--- config.mk ---
export PLATFORM = asap7
export DESIGN_NAME = sha_uart_sched_flat
export DESIGN_NICKNAME = d
export VERILOG_FILES = /design/src/rtl/sha_uart_pkg.sv /design/src/rtl/sha_uart_sched_if.sv /design/src/rtl/sha_digest_ser.sv /design/src/rtl/sha_uart_sched.sv /design/src/flat_wrapper.sv
export SDC_FILE = /design/constraint.sdc
export NUM_CORES = 1
export LEC_CHECK = 0
export ABC_AREA = 1
export BUFFER_PORTS_ARGS = -buffer_cell BUFx2_ASAP7_75t_R
export CAP_MARGIN = 25
export CORE_ASPECT_RATIO = 2
export CORE_UTILIZATION = 52
export CORNER = TC
export DETAILED_ROUTE_END_ITERATION = 10
export PLACE_DENSITY = 0.79
export RECOVER_POWER = 100
export SLEW_MARGIN = 20
export SYNTH_ARGS = -nofsm -noshare
export SYNTH_HDL_FRONTEND = slang
export SYNTH_SLANG_ARGS = --single-unit
--- constraint.sdc ---
# times in ps, capacitances in fF
create_clock -name clk -period 265 [get_ports clk]
set_input_delay 53 -clock clk [delete_from_list [all_inputs] [get_ports clk]]
set_output_delay 53 -clock clk [all_outputs]
set_load 0.5 [all_outputs]
--- src/rtl/sha_uart_pkg.sv ---
// rtl/sha_uart_pkg.sv - shared types, constants and helpers for the SHA-to-UART sequencer
// Contents: state_t FSM encoding, digest/ASCII constants, nib2ascii().
package sha_uart_pkg;

  typedef enum logic [2:0] {
    IDLE,
    KICK,
    WAIT_DONE,
    SEND,
    FIN
  } state_t;

  localparam int DIGEST_W_DEF = 256;
  localparam int DIGEST_BYTES = DIGEST_W_DEF / 8;
  localparam logic [7:0] ASCII_CR = 8'h0D;
  localparam logic [7:0] ASCII_LF = 8'h0A;

  // Lowercase hex digit: 0-9 -> 8'h30-39, a-f -> 8'h61-66 (8'h57 + 10 = 8'h61).
  function automatic logic [7:0] nib2ascii(input logic [3:0] nib);
    return (nib < 4'd10) ? (8'h30 + {4'h0, nib}) : (8'h57 + {4'h0, nib});
  endfunction

endpackage

--- src/rtl/sha_uart_sched_if.sv ---
// rtl/sha_uart_sched_if.sv - SHA core and UART TX handshake bundle
// Signals: sha_start/sha_done/sha_digest (core side), tx_data/tx_valid/tx_ready (UART side).
// Modports: master = sequencer, slave = core + uart_tx.
interface sha_uart_sched_if #(
  parameter int DIGEST_W = 256
);

  logic                sha_start;
  logic                sha_done;
  logic [DIGEST_W-1:0] sha_digest;
  logic [7:0]          tx_data;
  logic                tx_valid;
  logic                tx_ready;

  modport master (
    output sha_start, tx_data, tx_valid,
    input  sha_done, sha_digest, tx_ready
  );

  modport slave (
    input  sha_start, tx_data, tx_valid,
    output sha_done, sha_digest, tx_ready
  );

endinterface

--- src/rtl/sha_digest_ser.sv ---
// rtl/sha_digest_ser.sv - digest load/shift register presenting one byte (or nibble) at a time
// Ports: clk, rst (async active-low), load, shift, din[DIGEST_W];
//   raw build: cur_byte[8]; SHA_UART_HEX_ASCII_EN build: nib_lo in, cur_nib[4] out.
// MSB_FIRST selects whether the top or bottom byte is presented and which way the register shifts.
module sha_digest_ser #(
  parameter int DIGEST_W  = 256,
  parameter bit MSB_FIRST = 1'b1
) (
  input  logic                clk,
  input  logic                rst,
  input  logic                load,
  input  logic                shift,
  input  logic [DIGEST_W-1:0] din,
`ifdef SHA_UART_HEX_ASCII_EN
  input  logic                nib_lo,
  output logic [3:0]          cur_nib
`else
  output logic [7:0]          cur_byte
`endif
);

  logic [DIGEST_W-1:0] sr;
  logic [7:0]          head;

  always_ff @(posedge clk or negedge rst) begin
    if (!rst) begin
      sr <= '0;
    end else if (load) begin
      sr <= din;
    end else if (shift) begin
      sr <= MSB_FIRST ? (sr << 8) : (sr >> 8);
    end
  end

  assign head = MSB_FIRST ? sr[DIGEST_W-1 -: 8] : sr[7:0];

`ifdef SHA_UART_HEX_ASCII_EN
  // High nibble of each byte goes out first regardless of byte order.
  assign cur_nib = nib_lo ? head[3:0] : head[7:4];
`else
  assign cur_byte = head;
`endif

endmodule

--- src/rtl/sha_uart_sched.sv ---
// rtl/sha_uart_sched.sv - sequencer: kick SHA core, latch digest, stream it to uart_tx, pulse done
// Ports: clk, rst (async active-low), start, bus (sha_uart_sched_if.master), busy, done, err.
// Build option: SHA_UART_HEX_ASCII_EN sends lowercase hex text + CR LF instead of raw bytes.
module sha_uart_sched
  import sha_uart_pkg::*;
#(
  parameter int DIGEST_W    = DIGEST_W_DEF,
  parameter int TIMEOUT_CYC = 4096,
  parameter bit MSB_FIRST   = 1'b1
) (
  input  logic                  clk,
  input  logic                  rst,
  input  logic                  start,
  sha_uart_sched_if.master      bus,
  output logic                  busy,
  output logic                  done,
  output logic                  err
);

`ifdef SHA_UART_HEX_ASCII_EN
  localparam int N_CHARS = DIGEST_W / 4;
  localparam int N_BYTES = N_CHARS + 2;
`else
  localparam int N_BYTES = DIGEST_W / 8;
`endif
  localparam int CNT_W = $clog2(N_BYTES);
  // One spare value so the increment on the final WAIT_DONE cycle cannot overflow.
  localparam int TO_W  = $clog2(TIMEOUT_CYC + 1);
  localparam logic [CNT_W-1:0] LAST_IDX = CNT_W'(N_BYTES - 1);
  localparam logic [TO_W-1:0]  TO_LAST  = TO_W'(TIMEOUT_CYC - 1);

  state_t           state, state_nx;
  logic [CNT_W-1:0] byte_cnt;
  logic [TO_W-1:0]  to_cnt;
  logic             xfer, last_xfer, timeout, load, shift;
  logic [7:0]       cur_sym;

  // tx_valid is exactly (state == SEND), so this is the valid&&ready transfer.
  assign xfer      = (state == SEND) && bus.tx_ready;
  assign last_xfer = xfer && (byte_cnt == LAST_IDX);
  assign timeout   = (to_cnt == TO_LAST);
  assign load      = (state == WAIT_DONE) && bus.sha_done;

  always_ff @(posedge clk or negedge rst) begin
    if (!rst) state <= IDLE;
    else      state <= state_nx;
  end

  // All outputs decode from state only, so reset drops them without a clock edge.
  always_comb begin
    state_nx      = state;
    bus.sha_start = 1'b0;
    bus.tx_valid  = 1'b0;
    bus.tx_data   = 8'h00;
    busy          = 1'b1;
    done          = 1'b0;
    unique case (state)
      IDLE: begin
        busy = 1'b0;
        if (start) state_nx = KICK;
      end
      KICK: begin
        bus.sha_start = 1'b1;
        state_nx      = WAIT_DONE;
      end
      WAIT_DONE: begin
        if (bus.sha_done)  state_nx = SEND;
        else if (timeout)  state_nx = IDLE;
      end
      SEND: begin
        bus.tx_valid = 1'b1;
        bus.tx_data  = cur_sym;
        if (last_xfer) state_nx = FIN;
      end
      FIN: begin
        done     = 1'b1;
        state_nx = IDLE;
      end
      default: state_nx = IDLE;
    endcase
  end

  always_ff @(posedge clk or negedge rst) begin
    if (!rst) begin
      byte_cnt <= '0;
      to_cnt   <= '0;
      err      <= 1'b0;
    end else begin
      if ((state == IDLE) && start) err <= 1'b0;
      if ((state == WAIT_DONE) && !bus.sha_done && timeout) err <= 1'b1;

      if (state == WAIT_DONE) to_cnt <= to_cnt + 1'b1;
      else                    to_cnt <= '0;

      if (load)                         byte_cnt <= '0;
      else if (xfer && !last_xfer)      byte_cnt <= byte_cnt + 1'b1;
    end
  end

`ifdef SHA_UART_HEX_ASCII_EN
  logic [3:0] cur_nib;

  // Advance to the next digest byte only after its low-nibble character is taken.
  assign shift = xfer && byte_cnt[0] && (byte_cnt < CNT_W'(N_CHARS));

  sha_digest_ser #(
    .DIGEST_W  (DIGEST_W),
    .MSB_FIRST (MSB_FIRST)
  ) u_ser (
    .clk     (clk),
    .rst     (rst),
    .load    (load),
    .shift   (shift),
    .din     (bus.sha_digest),
    .nib_lo  (byte_cnt[0]),
    .cur_nib (cur_nib)
  );

  always_comb begin
    if (byte_cnt < CNT_W'(N_CHARS))       cur_sym = nib2ascii(cur_nib);
    else if (byte_cnt == CNT_W'(N_CHARS)) cur_sym = ASCII_CR;
    else                                  cur_sym = ASCII_LF;
  end
`else
  assign shift = xfer;

  sha_digest_ser #(
    .DIGEST_W  (DIGEST_W),
    .MSB_FIRST (MSB_FIRST)
  ) u_ser (
    .clk      (clk),
    .rst      (rst),
    .load     (load),
    .shift    (shift),
    .din      (bus.sha_digest),
    .cur_byte (cur_sym)
  );
`endif

endmodule

--- src/flat_wrapper.sv ---
// flat-port wrapper written by rule: the top's interface ports become plain ports
module sha_uart_sched_flat import sha_uart_pkg::*;
#(
  parameter int DIGEST_W    = DIGEST_W_DEF,
  parameter int TIMEOUT_CYC = 4096,
  parameter bit MSB_FIRST   = 1'b1
)
  (clk, rst, start, busy, done, err, bus_sha_start, bus_tx_data, bus_tx_valid, bus_sha_done, bus_sha_digest, bus_tx_ready);
  sha_uart_sched_if #(.DIGEST_W(DIGEST_W)) bus_i ();
  input  logic clk;
  input  logic rst;
  input  logic start;
  output logic busy;
  output logic done;
  output logic err;
  output wire logic [$bits(bus_i.sha_start)-1:0] bus_sha_start;
  output wire logic [$bits(bus_i.tx_data)-1:0] bus_tx_data;
  output wire logic [$bits(bus_i.tx_valid)-1:0] bus_tx_valid;
  input wire logic [$bits(bus_i.sha_done)-1:0] bus_sha_done;
  input wire logic [$bits(bus_i.sha_digest)-1:0] bus_sha_digest;
  input wire logic [$bits(bus_i.tx_ready)-1:0] bus_tx_ready;
  assign bus_sha_start = bus_i.sha_start;
  assign bus_tx_data = bus_i.tx_data;
  assign bus_tx_valid = bus_i.tx_valid;
  assign bus_i.sha_done = bus_sha_done;
  assign bus_i.sha_digest = bus_sha_digest;
  assign bus_i.tx_ready = bus_tx_ready;
  sha_uart_sched #(.DIGEST_W(DIGEST_W), .TIMEOUT_CYC(TIMEOUT_CYC), .MSB_FIRST(MSB_FIRST)) u_core (.clk(clk), .rst(rst), .start(start), .bus(bus_i), .busy(busy), .done(done), .err(err));
endmodule
==> results.py <==
metrics = {
    "outcome": {
        "status": "complete, but fails checks",
        "violations": "setup timing",
    },
    "routing": {
        "avgViaCountPerCell": 7.34,
        "dr_wl_m3_um": 3320,
        "drt_iter0_drc": 454,
        "num_vias": 18092,
        "first_pass_iters": 4,
        "drcViolationCount": 0,
        "routed_wl_um": 6400,
        "route.m4.wl_um": 934,
        "routedLengthm2_um": 1970,
        "ant_nets": 0,
        "wl_per_cell_um": 2.60,
    },
    "final_layout": {
        "nFillCells": 1442,
        "final_cell_mix": "BUFx2, DFFASRHQNx1, TIEHIx1",
        "fin_nets": 2509,
        "drive_above_1_share_pct": 39.9,
        "n_antenna_cell": 0,
        "layout_commonest_cell": "BUFx2",
        "fin_util_pct": 79.4,
        "area_growth_pct": 51.5,
    },
    "logic_synthesis": {
        "synth_warnings": 1,
        "syn_inst": 1282,
        "synthAdderAreaFrac_pct": 0,
        "synth_comb_area_leader": "compound AO/OA/AOI/OAI gates",
        "synth_cell_type_count": 26,
        "avgSynthCellArea_um2": 0.161,
        "synth-simple-area-share_pct": 14.1,
        "synth_area_um2": 207,
        "ys_seq_elements": 278,
        "synth_compound_area_share_pct": 30.0,
        "synth-seq-area-share_pct": 51.0,
        "synth-xor-area-share_pct": 0.0776,
        "async_reset_ff_share_pct": 100,
        "synthFlopType": "DFFASRHQNx1",
    },
    "setup_path": {
        "crit_type": "register to register",
        "startpoint_type": "register",
        "worstPathArrival_ps": 390,
        "cpMostUsedCell": "BUFx12f",
        "end_kind": "register",
        "crit_chain": "INVx2, BUFx6f, AND3x4, NAND2x2, BUFx6f, NAND2x2, INVx8, BUFx12f, BUFx12f, BUFx12f, AOI22x1",
        "slowest_stage": "DFFASRHQNx1",
        "critPathMaxStageDelay_ps": 68,
        "crit_fanout": 8,
        "required_ps": 326,
    },
    "timing": {
        "worst_slack_ps": -64.2,
        "period_share_pct": 124,
        "slew_headroom_pct": 21.9,
        "period_needed_ps": 329,
        "hold_viol_final": 0,
        "worst_pin_slew_ps": 250,
        "finalSetupViolCount": 275,
        "rsz0062_at_grt": "yes",
        "finClkSkew_ps": 8.14,
        "fmax_mhz": 3040,
        "slew_viol_final": 0,
    },
    "clock_network": {
        "cts_buffer_depth": 3,
        "cts_tree": "done",
        "cts_sinks": 278,
        "cts-root-buf": "BUFx8",
        "cts_htree_levels": 1,
        "clk_pin_slew_worst_paths_ps": 21,
        "clk_latency_ps": 84,
        "numCtsBuffers": 15,
    },
    "place": {
        "port_buffers": 273,
        "pre_cts_ws_ps": -24.5,
        "place.gp.congestion": 0.568,
        "post-dp-hpwl_um": 3250,
    },
    "global_route": {
        "grt_overflow_total": 0,
        "grt_pass1_vias": 16174,
        "grt_max_degree": 56,
        "grt_use_total_pct": 14.4,
        "grt_pass1_wl_um": 8980,
    },
    "power": {
        "power.leakage_nw": 285,
        "ir_drop_v": 0.00889,
        "p_per_area_nw_per_um2": 24100,
    },
    "run": {
        "maxCapViolCount": 0,
    },
    "floorplan": {
        "die_x_um": 16.1,
        "die_y_um": 30.2,
        "row_count": 104,
        "ios": 274,
        "initial_core_util_pct": 52.4,
        "dieArea_um2": 486,
        "core_um2": 394,
    },
    "worst_hold_path": {
        "hp-class": "input port to register",
    },
}
[registers in the layout, summed over array words and instances, names as in the netlist]
name	flops
u_core.to_cnt	13
u_core.byte_cnt	5
u_core.err	1
u_core.u_ser.sr	256
u_core.state	3
[Yosys cell counts (2+ instances only)]
| cell type | number | area [um2] |
|---|---|---|
| NAND2x2 | 3 | 0.437 |
| BUFx3 | 15 | 1.31 |
| AND3x1 | 9 | 0.787 |
| BUFx2 | 98 | 7.14 |
| AO21x1 | 232 | 20.3 |
| OR3x1 | 4 | 0.350 |
| AND2x2 | 12 | 1.05 |
| DFFASRHQNx1 | 278 | 105 |
| OAI21x1 | 7 | 0.816 |
| INVx1 | 29 | 1.27 |
| OA21x2 | 33 | 3.37 |
| INVx2 | 3 | 0.175 |
| NAND2x1 | 238 | 20.8 |
| OAI22x1 | 28 | 4.08 |
| AOI21x1 | 7 | 0.816 |
| NOR2x1 | 55 | 4.81 |
| AND3x4 | 2 | 0.408 |
| AOI22x1 | 220 | 32.1 |
| AOI211x1 | 2 | 0.350 |
[stage by stage]
step	power, mW	std cells	hold slack [ps]	cell area, um2	TNS, ps
floorplan	4.93	1559	31.8	223	-3680
global placement	5.27	2019	56.8	249	-3017
detailed placement	5.30	2019	56.5	249	-3444
CTS	7.07	2432	1.18	301	-8635
global route	7.71	2464	1.81	313	-15114
finish	7.56	2464	4.98	313	-13193
[power by group]
group,switching (mW),internal (mW),total [mW]
registers,0.517,2.18,2.70
logic,1.78,2.20,3.99
clock network,0.440,0.428,0.868
total,2.74,4.81,7.56
[kinds of logic (layout without fill, tap and decap cells)]
group / Yosys count / in the layout
compound gates: 530 / 530
flops: 278 / 278
simple gates: 327 / 327
xor+xnor: 1 / 1
buf+inv: 145 / 842
other cells: 1 / 278
[layer usage]
metal  vias to the layer above  GRT usage (%)  part of all wire [%]
M1                        6160              -                     -
M2                        9916           34.9                    31
M3                        1850           29.7                    52
M4                         162           3.35                    15
M5                           4           2.38                   2.5
M6                           0              0                 0.047
M7                           -              0                     0
[final cells by class]
| class | instances | area (um2) | area share (%) |
|---|---|---|---|
| tap | 208 | 6.07 | 1.94 |
| inverter | 32 | 1.76 | 0.563 |
| sequential | 278 | 105 | 33.7 |
| timing repair inverter | 10 | 1.65 | 0.526 |
| timing repair buffer | 775 | 86.4 | 27.6 |
| clock inverter | 5 | 0.685 | 0.219 |
| clock buffer | 20 | 5.28 | 1.69 |
| multi-input combinational | 858 | 93.7 | 29.9 |
| tie | 278 | 12.2 | 3.88 |
[worst paths after layout]
| check | cells after the start | end | slack, ps | from |
|---|---|---|---|---|
| setup / recovery | 11 | u_core.u_ser.sr[121]$_DFFE_PN0P_ | -64 | u_core.state[1]$_DFFE_PN0P_ |
| hold / removal | 4 | u_core.u_ser.sr[220]$_DFFE_PN0P_ | 5 | bus_sha_digest[220] |
| setup reg to reg | 11 | u_core.u_ser.sr[121]$_DFFE_PN0P_ | -64 | u_core.state[1]$_DFFE_PN0P_ |
| hold reg to reg | 1 | u_core.u_ser.sr[82]$_DFFE_PN0P_ | 57 | u_core.u_ser.sr[82]$_DFFE_PN0P_ |
| max in group asynchronous | 3 | u_core.u_ser.sr[44]$_DFFE_PN0P_ | 136 | rst |
| min in group asynchronous | 3 | u_core.u_ser.sr[86]$_DFFE_PN0P_ | 38 | rst |
[worst max-delay path, delay by kind of cell, from the launching register on]
family | cells | cell delay (ps)
buffers and inverters | 7 | 142
flip-flops | 1 | 68
AO/OA/AOI/OAI | 1 | 17
AND/OR/NAND/NOR | 3 | 64
[repair_timing]
action,CTS,global route
resized for setup,195,198
setup buffers,70,22
pin swaps,19,43
endpoints found under the setup margin,237,275
endpoints found under the hold margin,286,0
hold buffers,258,0
gates cloned,63,26
Note: power is estimated with default switching activity, not from simulation.
